[src/rtl/hsid_pkg.sv]
`default_nettype none
// ============================================================================
// Module   : hsid_pkg
// Purpose  : Shared types for the hsid pixel scheduler.
// Revision : 1.0
// ============================================================================
package hsid_pkg;

    typedef enum logic [2:0] {
        S_IDLE  = 3'd0,
        S_CLEAR = 3'd1,
        S_START = 3'd2,
        S_MEAS  = 3'd3,
        S_LIB   = 3'd4,
        S_WAIT  = 3'd5,
        S_RES   = 3'd6
    } hsid_sched_state_t;

endpackage
`default_nettype wire

[src/rtl/hsid_word_counter.sv]
`default_nettype none
// ============================================================================
// Module   : hsid_word_counter
// Purpose  : Up-counter that clears on reaching limit-1 and flags the wrap.
// Revision : 1.0
// ============================================================================
module hsid_word_counter #(
    parameter int WIDTH = 8
) (
    input  logic             clk,
    input  logic             rst,
    input  logic             inc,
    input  logic             clr,
    input  logic [WIDTH-1:0] limit,
    output logic [WIDTH-1:0] count,
    output logic             wrap
);

    logic [WIDTH-1:0] r_count;

    // Compare-then-clear: the counter never rolls over modulo 2^WIDTH.
    assign wrap  = inc && (r_count == limit - WIDTH'(1));
    assign count = r_count;

    always_ff @(posedge clk) begin
        if (rst || clr) begin
            r_count <= '0;
        end else if (inc) begin
            r_count <= wrap ? '0 : r_count + WIDTH'(1);
        end
    end

endmodule
`default_nettype wire

[src/rtl/hsid_pixel_sched.sv]
`default_nettype none
// ============================================================================
// Module   : hsid_pixel_sched
// Purpose  : Per-pixel batch scheduler feeding hsid_main and collecting results.
// Revision : 1.0
// ============================================================================
module hsid_pixel_sched
    import hsid_pkg::*;
#(
    parameter  int WORD_WIDTH       = 32,
    parameter  int HSI_BANDS        = 255,
    parameter  int HSI_LIBRARY_SIZE = 4095,
    parameter  int MAX_PIXELS       = 1024,
    localparam int HSI_BANDS_ADDR   = $clog2(HSI_BANDS),
    localparam int LIB_ADDR         = $clog2(HSI_LIBRARY_SIZE),
    localparam int PIX_ADDR         = $clog2(MAX_PIXELS) + 1
) (
    input  logic                      clk,
    input  logic                      rst,
    input  logic                      start,
    input  logic                      abort,
    input  logic [PIX_ADDR-1:0]       pixel_count,
    input  logic [LIB_ADDR-1:0]       library_size,
    input  logic [HSI_BANDS_ADDR-1:0] hsi_bands,
    output logic                      busy,
    output logic                      done,
    output logic                      err,
    input  logic                      in_valid,
    output logic                      in_ready,
    input  logic [WORD_WIDTH-1:0]     in_word,
    output logic                      main_clear,
    output logic                      main_start,
    output logic                      main_vctr_valid,
    output logic [WORD_WIDTH-1:0]     main_vctr,
    output logic [LIB_ADDR-1:0]       main_library_size,
    output logic [HSI_BANDS_ADDR-1:0] main_bands,
    input  logic                      main_ready,
    input  logic                      main_done,
    input  logic [LIB_ADDR-1:0]       main_min_ref,
    input  logic [LIB_ADDR-1:0]       main_max_ref,
    input  logic [WORD_WIDTH-1:0]     main_min_val,
    input  logic [WORD_WIDTH-1:0]     main_max_val,
    output logic                      res_valid,
    input  logic                      res_ready,
    output logic [PIX_ADDR-2:0]       res_pixel,
    output logic [LIB_ADDR-1:0]       res_min_ref,
    output logic [LIB_ADDR-1:0]       res_max_ref,
    output logic [WORD_WIDTH-1:0]     res_min_val,
    output logic [WORD_WIDTH-1:0]     res_max_val
);

    hsid_sched_state_t r_state;
    hsid_sched_state_t w_next;

    logic [PIX_ADDR-1:0]       r_pix_count;
    logic [PIX_ADDR-1:0]       r_pix;
    logic [LIB_ADDR-1:0]       r_lib_size;
    logic [HSI_BANDS_ADDR-1:0] r_bands;
    logic                      r_kill_clr;

    logic [HSI_BANDS_ADDR-1:0] w_wpv;
    logic                      w_meas;
    logic                      w_lib;
    logic                      w_feed;
    logic                      w_acc;
    logic                      w_proto_err;
    logic                      w_kill;
    logic                      w_cfg_bad;
    logic                      w_launch;
    logic                      w_last;
    logic                      w_res_hs;

    logic [HSI_BANDS_ADDR-1:0] w_wc_count;
    logic                      w_wc_wrap;
    logic [LIB_ADDR-1:0]       w_vc_count;
    logic                      w_vc_wrap;
    logic                      w_unused_counts;

    assign w_wpv       = r_bands >> 1;
    assign w_meas      = (r_state == S_MEAS);
    assign w_lib       = (r_state == S_LIB);
    assign w_feed      = w_meas || w_lib;
    assign w_acc       = w_feed && in_valid && main_ready;
    assign w_proto_err = w_feed && main_done;
    assign w_kill      = (r_state != S_IDLE) && (abort || w_proto_err);
    assign w_cfg_bad   = (pixel_count == '0) || (library_size == '0) ||
                         (hsi_bands[HSI_BANDS_ADDR-1:1] == '0);
    assign w_launch    = (r_state == S_IDLE) && start && !w_cfg_bad;
    assign w_last      = (r_pix == r_pix_count - PIX_ADDR'(1));
    assign w_res_hs    = (r_state == S_RES) && res_ready;

    // Progress is tracked through the wrap flags; raw counts are not consumed here.
    assign w_unused_counts = ^{w_wc_count, w_vc_count};

    hsid_word_counter #(
        .WIDTH (HSI_BANDS_ADDR)
    ) u_wc (
        .clk   (clk),
        .rst   (rst),
        .inc   (w_acc),
        .clr   (w_kill || !w_feed),
        .limit (w_wpv),
        .count (w_wc_count),
        .wrap  (w_wc_wrap)
    );

    hsid_word_counter #(
        .WIDTH (LIB_ADDR)
    ) u_vc (
        .clk   (clk),
        .rst   (rst),
        .inc   (w_lib && w_wc_wrap),
        .clr   (w_kill || !w_lib),
        .limit (r_lib_size),
        .count (w_vc_count),
        .wrap  (w_vc_wrap)
    );

    always_ff @(posedge clk) begin
        if (rst) begin
            r_state <= S_IDLE;
        end else begin
            r_state <= w_next;
        end
    end

    always_comb begin
        w_next = r_state;
        if (w_kill) begin
            w_next = S_IDLE;
        end else begin
            case (r_state)
                S_IDLE:  if (w_launch) w_next = S_CLEAR;
                S_CLEAR: w_next = S_START;
                S_START: w_next = S_MEAS;
                S_MEAS:  if (w_wc_wrap) w_next = S_LIB;
                S_LIB:   if (w_vc_wrap) w_next = S_WAIT;
                S_WAIT:  if (main_done) w_next = S_RES;
                S_RES:   if (res_ready) w_next = w_last ? S_IDLE : S_CLEAR;
                default: w_next = S_IDLE;
            endcase
        end
    end

    always_comb begin
        busy            = (r_state != S_IDLE);
        main_clear      = (r_state == S_CLEAR) || r_kill_clr;
        main_start      = (r_state == S_START);
        in_ready        = w_feed && main_ready;
        main_vctr_valid = w_acc;
        main_vctr       = w_feed ? in_word : '0;
        res_valid       = (r_state == S_RES);
    end

    always_ff @(posedge clk) begin
        if (rst) begin
            done              <= 1'b0;
            err               <= 1'b0;
            r_kill_clr        <= 1'b0;
            r_pix_count       <= '0;
            r_pix             <= '0;
            r_lib_size        <= '0;
            r_bands           <= '0;
            main_library_size <= '0;
            main_bands        <= '0;
            res_pixel         <= '0;
            res_min_ref       <= '0;
            res_max_ref       <= '0;
            res_min_val       <= '0;
            res_max_val       <= '0;
        end else begin
            done       <= 1'b0;
            err        <= ((r_state == S_IDLE) && start && w_cfg_bad) || w_proto_err;
            r_kill_clr <= w_kill;
            if (w_kill) begin
                r_pix <= '0;
            end else begin
                if (w_launch) begin
                    r_pix_count       <= pixel_count;
                    r_lib_size        <= library_size;
                    r_bands           <= hsi_bands;
                    main_library_size <= library_size;
                    main_bands        <= hsi_bands;
                    r_pix             <= '0;
                end
                if ((r_state == S_WAIT) && main_done) begin
                    res_pixel   <= r_pix[PIX_ADDR-2:0];
                    res_min_ref <= main_min_ref;
                    res_max_ref <= main_max_ref;
                    res_min_val <= main_min_val;
                    res_max_val <= main_max_val;
                end
                if (w_res_hs) begin
                    r_pix <= r_pix + PIX_ADDR'(1);
                    done  <= w_last;
                end
            end
        end
    end

endmodule
`default_nettype wire

[config.mk]
export PLATFORM = asap7
export DESIGN_NAME = hsid_pixel_sched
export DESIGN_NICKNAME = d
export VERILOG_FILES = /design/src/rtl/hsid_pkg.sv /design/src/rtl/hsid_word_counter.sv /design/src/rtl/hsid_pixel_sched.sv
export SDC_FILE = /design/constraint.sdc
export NUM_CORES = 1
export LEC_CHECK = 0
export ABC_CLOCK_PERIOD_IN_PS = 550
export BUFFER_PORTS_ARGS = -buffer_cell BUFx2_ASAP7_75t_R
export CORE_MARGIN = 1
export CORE_UTILIZATION = 48
export CORNER = WC
export CTS_BUF_LIST = BUFx16f_ASAP7_75t_R
export CTS_CLUSTER_SIZE = 40
export DETAILED_ROUTE_END_ITERATION = 16
export HOLD_SLACK_MARGIN = 12.0
export PLACE_DENSITY = 0.78
export SYNTH_ARGS = -nofsm -noshare
export SYNTH_HDL_FRONTEND = slang
export SYNTH_SLANG_ARGS = --single-unit
export TNS_END_PERCENT = 100
[constraint.sdc]
# times in ps, capacitances in fF
create_clock -name clk -period 550 [get_ports clk]
set_input_delay 27.5 -clock clk [delete_from_list [all_inputs] [get_ports clk]]
set_output_delay 27.5 -clock clk [all_outputs]
set_load 10 [all_outputs]
==> PnR_summary.wiki, run 1 <==
{| class="wikitable"
! Metric !! Value
|-
| Static Leakage || 2.29 uW
|-
| Cell accounting for the most synthesized area || DFFHQNx1_ASAP7_75t_R
|-
| Per-cell routed wire length || 2.14 um
|-
| Die H || 18.8 um
|-
| Worst clock skew || 8.17 ps
|-
| Antenna-violating nets left || 0
|-
| Post-route minimum period || 536 ps
|-
| Number of port buffers || 316
|-
| Most common cell after layout, fill and taps aside || BUFx2_ASAP7_75t_R
|-
| Worst Hold Class || in -> reg
|-
| Antenna cells || 0
|-
| Filler-free cell count of the finished design || 1507
|-
| Final hold violations || 0
|-
| Global-route wire length before repair || 5010 um
|-
| Launching element of the worst setup path || r_bands[4]
|-
| Max-cap violations || 0
|-
| Data arrival time of the worst path || 597 ps
|-
| Commonest cells after routing, fill and taps aside || BUFx2_ASAP7_75t_R, DFFHQNx1_ASAP7_75t_R, INVx1_ASAP7_75t_R, OA211x2_ASAP7_75t_R, OR3x1_ASAP7_75t_R
|-
| GRT Max-Usage Layer || M2
|-
| Total half-perimeter wirelength after legalization and detailed placement || 2380 um
|-
| Synth cell types || 38
|-
| Area share of the leading cell type in the synthesized netlist || 35.6%
|-
| Max-Slew Margin vs Limit || 17.1%
|-
| Residual DRC || 0
|-
| GR Util M2 || 23.7%
|-
| Max IR drop VDD || 3.87 mV
|-
| I/O pin cnt || 317
|-
| Drt first pass iters || 4
|-
| Area contributors post-synth || DFFHQNx1_ASAP7_75t_R, OA211x2_ASAP7_75t_R, BUFx2_ASAP7_75t_R
|-
| Core region area || 281 um2
|-
| Switch Pwr || 408 uW
|-
| Setup repair after global routing missed its margin || no
|-
| Die outline area || 354 um2
|-
| Num Clock Sinks || 166
|-
| Nets || 1529
|-
| Number of nets in the synthesized netlist || 1311
|-
| Violation count after the first detailed-routing iteration || 328
|-
| Cell Rows || 62
|-
| Total number of vias || 10900
|-
| H-tree levels || 4
|-
| Achievable frequency || 1860 MHz
|-
| Root Buffer Master || BUFx16f_ASAP7_75t_R
|-
| Part of the Yosys area used for sequential elements || 35.6%
|-
| Maximum net fanout on the critical path || 6
|-
| Design Power || 1110 uW
|-
| Max Transition Viols Final || 0
|-
| Number of buffers between clock root and the deepest sink || 2
|-
| Critical hold path startpoint || main_max_ref[2]
|-
| Post-route clock period utilization || 97.5%
|-
| Pin count of the biggest net entering global routing || 95
|-
| Grt M3 use || 21.3%
|-
| TritonCTS Buffers || 17
|-
| GR M4 Demand/Resource || 2.95%
|-
| Clock-pin slew on the worst setup and hold paths || 23 ps
|-
| Proportion of power drawn by flip-flops and latches || 30.0%
|-
| Outcome || finished clean
|-
| Count of synthesis-stage warnings from yosys || 1
|-
| Switching fraction of total power || 36.8%
|-
| Combinational share of power || 39.9%
|-
| Via/cell ratio || 7.21
|-
| Placed standard-cell area || 151 um2
|-
| Transition time at the pin with the least slew margin || 265 ps
|-
| Place WS || 9.98 ps
|-
| Number of filler cells placed in the layout || 1424
|-
| Overall routing resource usage || 10.7%
|-
| Crit Reg-Reg Startpoint || r_bands[4]
|-
| Initial standard-cell utilization of the core || 48.3%
|-
| Width of the die || 18.8 um
|-
| Data required time at the worst endpoint || 610 ps
|-
| Routability-driven placement congestion ratio || 0.581
|-
| Share of cells above drive strength 1 || 52.2%
|-
| Via count of the first global-routing pass || 10000
|-
| Worst setup path category || reg -> reg
|-
| Cell area after synthesis || 136 um2
|-
| Share of total power in the clock network || 30.1%
|-
| Remaining global-route overflow || 0
|-
| Number of instances in the synthesized netlist || 1152
|-
| Startpoint kind of the worst setup timing path || register
|-
| Pwr per Cell Area || 6790 mW/mm2
|-
| Setup crit end kind || register
|-
| Number of flip-flops and latches in the synthesized netlist || 166
|-
| Final wirelength || 3220 um
|-
| Number of placed cells counting well taps || 1437
|-
| Latest clock arrival within the worst-skew pair || 85 ps
|-
| Sum Neg Setup Slack || 0 ps
|-
| Least setup slack across all paths after layout || 13.8 ps
|-
| Area Growth Syn to Fin || 20.4%
|-
| Synthesized area per cell || 0.118 um2
|-
| Finish-stage setup viols || 0
|-
| Internal power || 699 uW
|-
| Area of all placed cells without fillers || 163 um2
|-
| TritonCTS clock tree || built
|}
[power by group through the flow]
stage | logic, uW | registers [uW] | clock network [uW]
2_1_floorplan | 369 | 347 | 0
3_3_place_gp | 430 | 341 | 0
3_5_place_dp | 434 | 341 | 0
4_1_cts | 439 | 333 | 336
5_1_grt | 460 | 334 | 346
6_report | 443 | 333 | 334
[path summary, 6_finish.rpt]
kind	end	slack, ps	depth (start not counted)
worst max-delay path	u_vc.count[10]	14	9
worst min register to register	r_pix[4]	110	2
worst min-delay path	res_max_ref[2]	16	3
worst max register to register	u_vc.count[10]	14	9
[cell families after synthesis]
kind of cell           share of synthesized area (%)
buffers and inverters                           16.5
AO/OA/AOI/OAI                                   20.0
AND/OR/NAND/NOR                                 22.8
XOR/XNOR                                        5.10
flip-flops                                      35.6
[synthesized netlist by cell type (all sizes together)]
master  instances
XNOR2          24
DFFHQN        166
OAI22           3
OA21           19
AOI221          1
OR5             7
NOR2           18
OA22            1
OR3           116
OAI21          12
AO221           2
OR4            18
NOR3            5
INV           159
AO32            2
NAND2          34
AND4           18
AO22            1
BUF           206
AND2           61
AND5            6
OR2             8
XOR2           19
NAND3           3
AO21           45
AND3           40
OA222           1
AOI21          14
OA211         143
[registers in the layout, indices dropped and copies added (netlist names), 11 cells and up]
| register | count |
|---|---|
| res_max_ref | 12 |
| res_min_ref | 12 |
| r_lib_size | 12 |
| r_pix_count | 11 |
| r_pix | 11 |
| res_max_val | 32 |
| u_vc.count | 12 |
| res_min_val | 32 |
[layer usage]
layer | routed length, um | up-vias | part of all wire, %
M7 | 0 | - | 0
M6 | 0 | 0 | 0
M5 | 209 | 0 | 6.5
M4 | 334 | 240 | 10
M3 | 1550 | 790 | 48
M2 | 1130 | 5618 | 35
M1 | - | 4215 | -
[layout make-up]
cell class	count	area (um2)	share of cell area [%]
clock buffers	18	5.77	3.53
multi-input cells	621	65.3	40.0
inverters	159	7.03	4.30
flip-flops and latches	166	48.4	29.6
clock inverters	14	3.47	2.12
well taps	124	3.62	2.21
repair buffers	405	29.8	18.3
[metrics by stage]
stage,hold slack [ps],utilization (%)
2_1_floorplan,18.8,-
3_3_place_gp,59.5,53.8
3_5_place_dp,60.2,53.8
4_1_cts,13.3,58.0
5_1_grt,13.3,58.2
6_report,15.5,58.2
[worst max-delay path, cell delays in order, from the launching register on]
cell and delay, ps:
DFFHQNx1_ASAP7_75t_R 95, BUFx3_ASAP7_75t_R 42, XOR2x2_ASAP7_75t_R 49, XNOR2x2_ASAP7_75t_R 51, OA211x2_ASAP7_75t_R 54, OA211x2_ASAP7_75t_R 58, NAND2x1_ASAP7_75t_R 26, OR5x1_ASAP7_75t_R 63
OA21x2_ASAP7_75t_R 45, OA21x2_ASAP7_75t_R 30
[what timing repair did]
item	CTS	global route
resized for setup	1	3
setup endpoints to repair	33	2
setup buffers	0	3
endpoints found under the hold margin	33	0
hold buffers	35	0
pin swaps	0	1
gates cloned	0	0
Note: power is estimated with default switching activity, not from simulation.
==> run 2: changes to the inputs <==
--- a/config.mk
+++ b/config.mk
@@ -8,13 +8,13 @@
 export ABC_CLOCK_PERIOD_IN_PS = 550
 export BUFFER_PORTS_ARGS = -buffer_cell BUFx2_ASAP7_75t_R
 export CORE_MARGIN = 1
-export CORE_UTILIZATION = 48
+export CORE_UTILIZATION = 45
 export CORNER = WC
 export CTS_BUF_LIST = BUFx16f_ASAP7_75t_R
 export CTS_CLUSTER_SIZE = 40
 export DETAILED_ROUTE_END_ITERATION = 16
 export HOLD_SLACK_MARGIN = 12.0
-export PLACE_DENSITY = 0.78
+export PLACE_DENSITY = 0.74
 export SYNTH_ARGS = -nofsm -noshare
 export SYNTH_HDL_FRONTEND = slang
 export SYNTH_SLANG_ARGS = --single-unit
==> run 2 against run 1 <==
- fmax about the same
- power about the same
- die area increased by 6.0%
- global-route usage decreased by 0.46 points
- clock skew increased by 1.0 ps
- worst setup slack got worse by 0.12 ps
- wire length increased by 1.3%
- critical endpoint unchanged
- clock-buffer cell count unchanged
- sequential power about the same
- worst hold slack improved by 0.71 ps
- cell count increased by 0.13%
- largest power group unchanged
==> PnR_summary.wiki, run 2 (synthesis gave the netlist of run 1 again) <==
{| class="wikitable"
! Metric !! Value
|-
| Sum Neg Setup Slack || 0 ps (unchanged)
|-
| Overall routing resource usage || 10.2% (-0.46 points)
|-
| Number of filler cells placed in the layout || 1540 (+8.1%)
|-
| I/O pin cnt || 317 (unchanged)
|-
| Root Buffer Master || BUFx16f_ASAP7_75t_R
|-
| Antenna-violating nets left || 0 (unchanged)
|-
| Worst Hold Class || in -> reg
|-
| Clock-pin slew on the worst setup and hold paths || 22 ps (about the same)
|-
| H-tree levels || 4 (unchanged)
|-
| Via count of the first global-routing pass || 10100 (+0.45%)
|-
| Placed standard-cell area || 151 um2 (about the same)
|-
| Latest clock arrival within the worst-skew pair || 84 ps (about the same)
|-
| Number of port buffers || 316 (unchanged)
|-
| Antenna cells || 0 (unchanged)
|-
| Commonest cells after routing, fill and taps aside || BUFx2_ASAP7_75t_R, DFFHQNx1_ASAP7_75t_R, INVx1_ASAP7_75t_R, OA211x2_ASAP7_75t_R, OR3x1_ASAP7_75t_R
|-
| Filler-free cell count of the finished design || 1509 (+0.13%)
|-
| Setup repair after global routing missed its margin || yes
|-
| Remaining global-route overflow || 0 (unchanged)
|-
| Cell Rows || 64 (+3.2%)
|-
| Most common cell after layout, fill and taps aside || BUFx2_ASAP7_75t_R
|-
| TritonCTS clock tree || built
|-
| Util after Layout || 54.5% (-3.7 points)
|-
| Post-Route Hold Slack || 16.3 ps (+0.710 ps)
|-
| Post-route minimum period || 536 ps (+0.122 ps)
|-
| Worst clock skew || 9.17 ps (+0.999 ps)
|-
| Transition time at the pin with the least slew margin || 243 ps (-22.4 ps)
|-
| Number of buffers between clock root and the deepest sink || 2 (unchanged)
|-
| Static Leakage || 2.29 uW (about the same)
|-
| Pwr per Cell Area || 6800 mW/mm2 (+0.19%)
|-
| Per-cell routed wire length || 2.16 um (+1.2%)
|-
| Setup crit end kind || register
|-
| Area Growth Syn to Fin || 20.2%
|-
| Number of placed cells counting well taps || 1438 (+0.070%)
|-
| Routability-driven placement congestion ratio || 0.609 (+4.7%)
|-
| Share of cells above drive strength 1 || 52.0% (-0.21 points)
|-
| Num Clock Sinks || 166 (unchanged)
|-
| Max-Slew Margin vs Limit || 24.1% (+7.0 points)
|-
| Violation count after the first detailed-routing iteration || 348 (+6.1%)
|-
| Core region area || 300 um2 (+6.5%)
|-
| Drt first pass iters || 4 (unchanged)
|-
| Max Transition Viols Final || 0 (unchanged)
|-
| Final hold violations || 0 (unchanged)
|-
| Max-cap violations || 0 (unchanged)
|-
| Final wirelength || 3260 um (+1.3%)
|-
| Maximum net fanout on the critical path || 6 (unchanged)
|-
| Die outline area || 375 um2 (+6.0%)
|-
| TritonCTS Buffers || 17 (unchanged)
|-
| Max IR drop VDD || 3.49 mV (-9.6%)
|-
| Initial standard-cell utilization of the core || 45.3% (-3.0 points)
|-
| Startpoint kind of the worst setup timing path || register
|-
| Global-route wire length before repair || 4950 um (-1.2%)
|-
| Data arrival time of the worst path || 609 ps (+12 ps)
|-
| Pin count of the biggest net entering global routing || 97 (+2.1%)
|-
| Post-route clock period utilization || 97.5% (about the same)
|-
| Total half-perimeter wirelength after legalization and detailed placement || 2390 um (+0.41%)
|-
| Residual DRC || 0 (unchanged)
|-
| Data required time at the worst endpoint || 623 ps (+12 ps)
|-
| Width of the die || 19.4 um (+2.9%)
|-
| Total number of vias || 10800 (-0.55%)
|-
| Outcome || finished clean
|-
| R2R setup slack || 14 ps (about the same)
|-
| Registers with the highest flip-flop counts || res_max_val x32, res_min_val x32
|-
| Die H || 19.4 um (+2.9%)
|-
| Area of all placed cells without fillers || 163 um2 (-0.14%)
|-
| Worst setup path category || reg -> reg
|-
| Finish-stage setup viols || 0 (unchanged)
|-
| Nets || 1527 (-0.13%)
|-
| Via/cell ratio || 7.16 (-0.68%)
|-
| Achievable frequency || 1860 MHz (about the same)
|}
run 2: repair_timing:
action	CTS	global route
pin swaps	0	1
endpoints found under the setup margin	33	4
hold buffers	35	1
endpoints found under the hold margin	34	1
resized for setup	1	1
setup buffers	0	3
run 2: area by class of cell:
type / count / area (um2) / share of cell area, %
sequential: 166 / 48.4 / 29.7
inverter: 159 / 7.03 / 4.30
tap: 128 / 3.73 / 2.29
clock inverter: 14 / 3.47 / 2.13
timing repair buffer: 403 / 29.8 / 18.2
multi-input combinational: 621 / 65.1 / 39.9
clock buffer: 18 / 5.77 / 3.54
run 2: routing by layer:
layer	vias up	GRT usage (%)	routed length, um
M1	4210	-	-
M2	5641	22.7	1180
M3	716	20.5	1540
M4	236	3.08	317
M5	0	3.88	220
M6	0	0	0
M7	-	0	0
run 2: worst max-delay path, cell delays in order, from the launching register on:
cell	delay (ps)
DFFHQNx1_ASAP7_75t_R	96
BUFx2_ASAP7_75t_R	43
XOR2x2_ASAP7_75t_R	52
AND5x1_ASAP7_75t_R	69
OA211x2_ASAP7_75t_R	49
NAND2x1_ASAP7_75t_R	26
OR5x1_ASAP7_75t_R	103
OA21x2_ASAP7_75t_R	50
OA21x2_ASAP7_75t_R	35
run 2: stage by stage:
stage               setup WS, ps  total power, uW
floorplan                  0.761              716
global placement            19.0              773
detailed placement          13.0              776
CTS                         8.96             1110
global route              -0.537             1140
finish                      13.7             1110
run 2: worst paths after layout:
path	start	to	cells after the start
setup / recovery	r_bands[3]	u_vc.count[10]	8
hold / removal	main_max_ref[3]	res_max_ref[3]	3
setup reg to reg	r_bands[3]	u_vc.count[10]	8
hold reg to reg	u_wc.count[2]	u_wc.count[2]	2
run 2: where the power goes:
group	internal [uW]	switching, uW	leakage [uW]
registers	318	14.5	0.425
clock network	192	144	0.160
logic	187	252	1.71
==> run 3: changes to the inputs <==
--- a/config.mk
+++ b/config.mk
@@ -5,8 +5,10 @@
 export SDC_FILE = /design/constraint.sdc
 export NUM_CORES = 1
 export LEC_CHECK = 0
+export ABC_AREA = 1
 export ABC_CLOCK_PERIOD_IN_PS = 550
 export BUFFER_PORTS_ARGS = -buffer_cell BUFx2_ASAP7_75t_R
+export CORE_ASPECT_RATIO = 0.6
 export CORE_MARGIN = 1
 export CORE_UTILIZATION = 45
 export CORNER = WC
@@ -14,7 +16,7 @@
 export CTS_CLUSTER_SIZE = 40
 export DETAILED_ROUTE_END_ITERATION = 16
 export HOLD_SLACK_MARGIN = 12.0
-export PLACE_DENSITY = 0.74
+export PLACE_DENSITY = 0.73
 export SYNTH_ARGS = -nofsm -noshare
 export SYNTH_HDL_FRONTEND = slang
 export SYNTH_SLANG_ARGS = --single-unit
==> run 3 against run 2 <==
- flip-flop and latch count unchanged
- clock power is 4% lower
- first-iteration DRC count decreased by 32%
- worst setup slack got worse by 1.1 ps
- critical path depth up 3
- clock skew down 0.38 ps
==> PnR_summary.wiki, run 3 <==
{| class="wikitable"
! Metric !! Value
|-
| Outcome || finished clean
|-
| Most used DFF post-synth || DFFHQNx1_ASAP7_75t_R
|-
| Core region area || 331 um2 (+11%)
|-
| CP max stage cell || DFFHQNx1_ASAP7_75t_R
|-
| Final wirelength || 3170 um (-3.0%)
|-
| R2R setup slack || 13 ps (about the same)
|-
| H-tree levels || 4 (unchanged)
|-
| Max Transition Viols Final || 0 (unchanged)
|-
| Area Growth Syn to Fin || 16.0%
|-
| Per-cell routed wire length || 1.89 um (-13%)
|-
| Design Power || 1300 uW (+17%)
|-
| Area contributors post-synth || DFFHQNx1_ASAP7_75t_R, NAND2x1_ASAP7_75t_R, OA211x2_ASAP7_75t_R
|-
| Data arrival time of the worst path || 602 ps (-7 ps)
|-
| Post-route minimum period || 537 ps (+1.11 ps)
|-
| I/O pin cnt || 317 (unchanged)
|-
| Share of cells above drive strength 1 || 42.6% (-9.4 points)
|-
| Fraction of registers with async set/reset || 0% (unchanged)
|-
| Number of filler cells placed in the layout || 1678 (+9.0%)
|-
| Footprint of the multi-input gates || 73.7 um2 (+13%)
|-
| Total number of vias || 10900 (+1.1%)
|-
| Area occupied by registers || 48.4 um2 (about the same)
|-
| Final hold violations || 0 (unchanged)
|-
| Number of flip-flops and latches in the synthesized netlist || 166 (unchanged)
|-
| Registers with the highest flip-flop counts || res_max_val x32, res_min_val x32
|-
| Overall routing resource usage || 9.19% (-1.1 points)
|-
| Finish-stage setup viols || 0 (unchanged)
|-
| Maximum net fanout on the critical path || 5 (-1)
|-
| Root Buffer Master || BUFx16f_ASAP7_75t_R
|-
| Pin count of the biggest net entering global routing || 58 (-40%)
|-
| Worst Hold Class || in -> reg
|-
| Routability-driven placement congestion ratio || 0.578 (-5.1%)
|-
| Achievable frequency || 1860 MHz (-0.21%)
|-
| Routed M3 length || 1370 um (-11%)
|-
| Number of port buffers || 316 (unchanged)
|-
| Synthesized area per cell || 0.113 um2 (-4.3%)
|-
| Violation count after the first detailed-routing iteration || 238 (-32%)
|-
| Setup repair after global routing missed its margin || yes
|-
| Part of the Yosys area used for sequential elements || 32.1% (-3.6 points)
|-
| Cells traversed along the worst timing path || BUFx2 > XOR2x2 > NAND2x1 > OAI21x1 > INVx1 > NOR3x2 > NAND3x2 > NOR3x2 > NAND2x1 > OA21x2 > AND2x2
|-
| Post-route clock period utilization || 97.7% (+0.20 points)
|-
| Commonest cells after routing, fill and taps aside || BUFx2_ASAP7_75t_R, INVx1_ASAP7_75t_R, NAND2x1_ASAP7_75t_R, DFFHQNx1_ASAP7_75t_R, OA211x2_ASAP7_75t_R
|-
| Initial standard-cell utilization of the core || 45.5% (+0.20 points)
|-
| Die H || 16.2 um (-16%)
|-
| Area share of the leading cell type in the synthesized netlist || 32.1% (-3.6 points)
|-
| Via/cell ratio || 6.53 (-8.8%)
|-
| Die outline area || 415 um2 (+11%)
|-
| Number of nets in the synthesized netlist || 1496 (+14%)
|-
| Number of buffers between clock root and the deepest sink || 2 (unchanged)
|-
| Transition time at the pin with the least slew margin || 251 ps (+7.81 ps)
|-
| Worst setup path category || reg -> reg
|-
| Global-route wire length before repair || 4940 um (about the same)
|-
| Total half-perimeter wirelength after legalization and detailed placement || 2510 um (+5.0%)
|-
| Num Clock Sinks || 166 (unchanged)
|-
| Cell with the most instances after synthesis || INVx1_ASAP7_75t_R
|-
| Placed standard-cell area || 164 um2 (+8.9%)
|-
| Routed M4 length || 361 um (+14%)
|-
| Max IR drop VDD || 2.72 mV (-22%)
|-
| Nets || 1717 (+12%)
|-
| Max-Slew Margin vs Limit || 21.6% (-2.4 points)
|-
| Cell area after synthesis || 151 um2 (+11%)
|-
| Synth cell types || 35 (-7.9%)
|-
| Clock-pin slew on the worst setup and hold paths || 19 ps (-3 ps)
|-
| Worst clock skew || 8.80 ps (-0.376 ps)
|-
| TritonCTS clock tree || built
|-
| Most common cell after layout, fill and taps aside || BUFx2_ASAP7_75t_R
|-
| Max incr delay on CP || 94 ps (-9 ps)
|-
| Drt first pass iters || 4 (unchanged)
|-
| Static Leakage || 2.31 uW (+0.75%)
|-
| Area of all placed cells without fillers || 175 um2 (+7.2%)
|-
| Max-cap violations || 0 (unchanged)
|-
| Cell accounting for the most synthesized area || DFFHQNx1_ASAP7_75t_R
|-
| TritonCTS Buffers || 17 (unchanged)
|-
| Width of the die || 25.6 um (+32%)
|-
| Cell class contributing the biggest share of worst-path delay || simple AND/OR/NAND/NOR gates
|-
| List of most frequent post-synthesis cells || INVx1_ASAP7_75t_R, NAND2x1_ASAP7_75t_R, DFFHQNx1_ASAP7_75t_R, BUFx2_ASAP7_75t_R, OA211x2_ASAP7_75t_R
|-
| Via count of the first global-routing pass || 10300 (+2.2%)
|-
| Antenna-violating nets left || 0 (unchanged)
|-
| Number of instances in the synthesized netlist || 1337 (+16%)
|-
| Latest clock arrival within the worst-skew pair || 85 ps (about the same)
|-
| Number of buffer and inverter stages on the critical path || 2 (+1)
|-
| M2 WL || 1290 um (+9.0%)
|-
| Setup crit end kind || register
|-
| Remaining global-route overflow || 0 (unchanged)
|-
| Cell Rows || 52 (-19%)
|-
| Residual DRC || 0 (unchanged)
|-
| Count of synthesis-stage warnings from yosys || 1 (unchanged)
|-
| Pwr per Cell Area || 7450 mW/mm2 (+9.5%)
|-
| Antenna cells || 0 (unchanged)
|-
| Startpoint kind of the worst setup timing path || register
|-
| Data required time at the worst endpoint || 614 ps (-8 ps)
|}
-- run 3: cell count changes in the layout (fill, tap and decap cells not counted), moves of 18 or more --
| cell | previous run | this run |
|---|---|---|
| INVx1_ASAP7_75t_R | 156 | 276 |
| NAND3x1_ASAP7_75t_R | 3 | 30 |
| AO21x1_ASAP7_75t_R | 44 | 16 |
| AND3x1_ASAP7_75t_R | 37 | 17 |
| NAND2x1_ASAP7_75t_R | 33 | 206 |
| AOI21x1_ASAP7_75t_R | 14 | 46 |
| NOR2x1_ASAP7_75t_R | 18 | 62 |
| XNOR2x2_ASAP7_75t_R | 22 | 4 |
| OR3x1_ASAP7_75t_R | 116 | 8 |
| OAI21x1_ASAP7_75t_R | 12 | 41 |
-- run 3: per-stage QoR --
step	worst slack, ps	cells	TNS, ps	util [%]	hold WS [ps]
after global placement	21.0	1605	0	49.6	55.1
after CTS	11.8	1674	0	52.8	12.1
after detailed placement	12.9	1605	0	49.6	55.6
after floorplan	-34.4	1337	-175	-	18.8
after global routing	-2.42	1674	-4.56	52.8	12.8
final	12.5	1674	0	52.8	16.7
-- run 3: routing by layer --
layer	part of all wire [%]	up-vias	track usage [%]
M3	43	660	16.7
M1	-	4465	-
M6	0	0	0
M7	0	-	0
M4	11	197	3.28
M2	41	5605	22.4
M5	4.7	0	2.83
-- run 3: worst reg2reg max path, delay by kind of cell, from the launching register on --
kind                   cells  stage delay [ps]
buffers and inverters      2               86
AO/OA/AOI/OAI              2               76
flip-flops                 1               94
AND/OR/NAND/NOR            6              213
XOR/XNOR                   1               50
-- run 3: path summary, 6_finish.rpt --
path	from	to	cells after the start
min	main_done	err	4
max reg2reg	r_bands[2]	u_vc.count[3]	11
max	r_bands[2]	u_vc.count[3]	11
min reg2reg	u_vc.count[11]	u_vc.count[11]	1
-- run 3: logic make-up (layout without fill, tap and decap cells) --
| group | Yosys count | after routing | share of synthesized area, % |
|---|---|---|---|
| buffers and inverters | 482 | 715 | 19.1 |
| AOI/OAI and AO/OA | 247 | 247 | 18.7 |
| xor gates and xnor gates | 19 | 19 | 2.02 |
| DFF | 166 | 166 | 32.1 |
| and+or+nand+nor | 423 | 423 | 28.0 |
-- run 3: layout make-up --
type,instances,area share [%]
tap,104,1.73
clock inverter,12,0.850
multi-input combinational,689,42.1
clock buffer,19,3.48
sequential,166,27.7
inverter,284,7.21
timing repair buffer,400,16.9
-- run 3: what timing repair did --
action,in CTS,in global routing
endpoints found under the hold margin,35,0
hold buffers,38,0
resized for setup,1,4
endpoints found under the setup margin,32,13
setup buffers,0,0
-- run 3: power breakdown --
group          switching, uW  total [uW]  leakage (uW)  internal (uW)
combinational            405         615          1.73            208
sequential              27.9         366         0.427            338
clock                    128         322         0.152            193
total                    561        1300          2.31            740
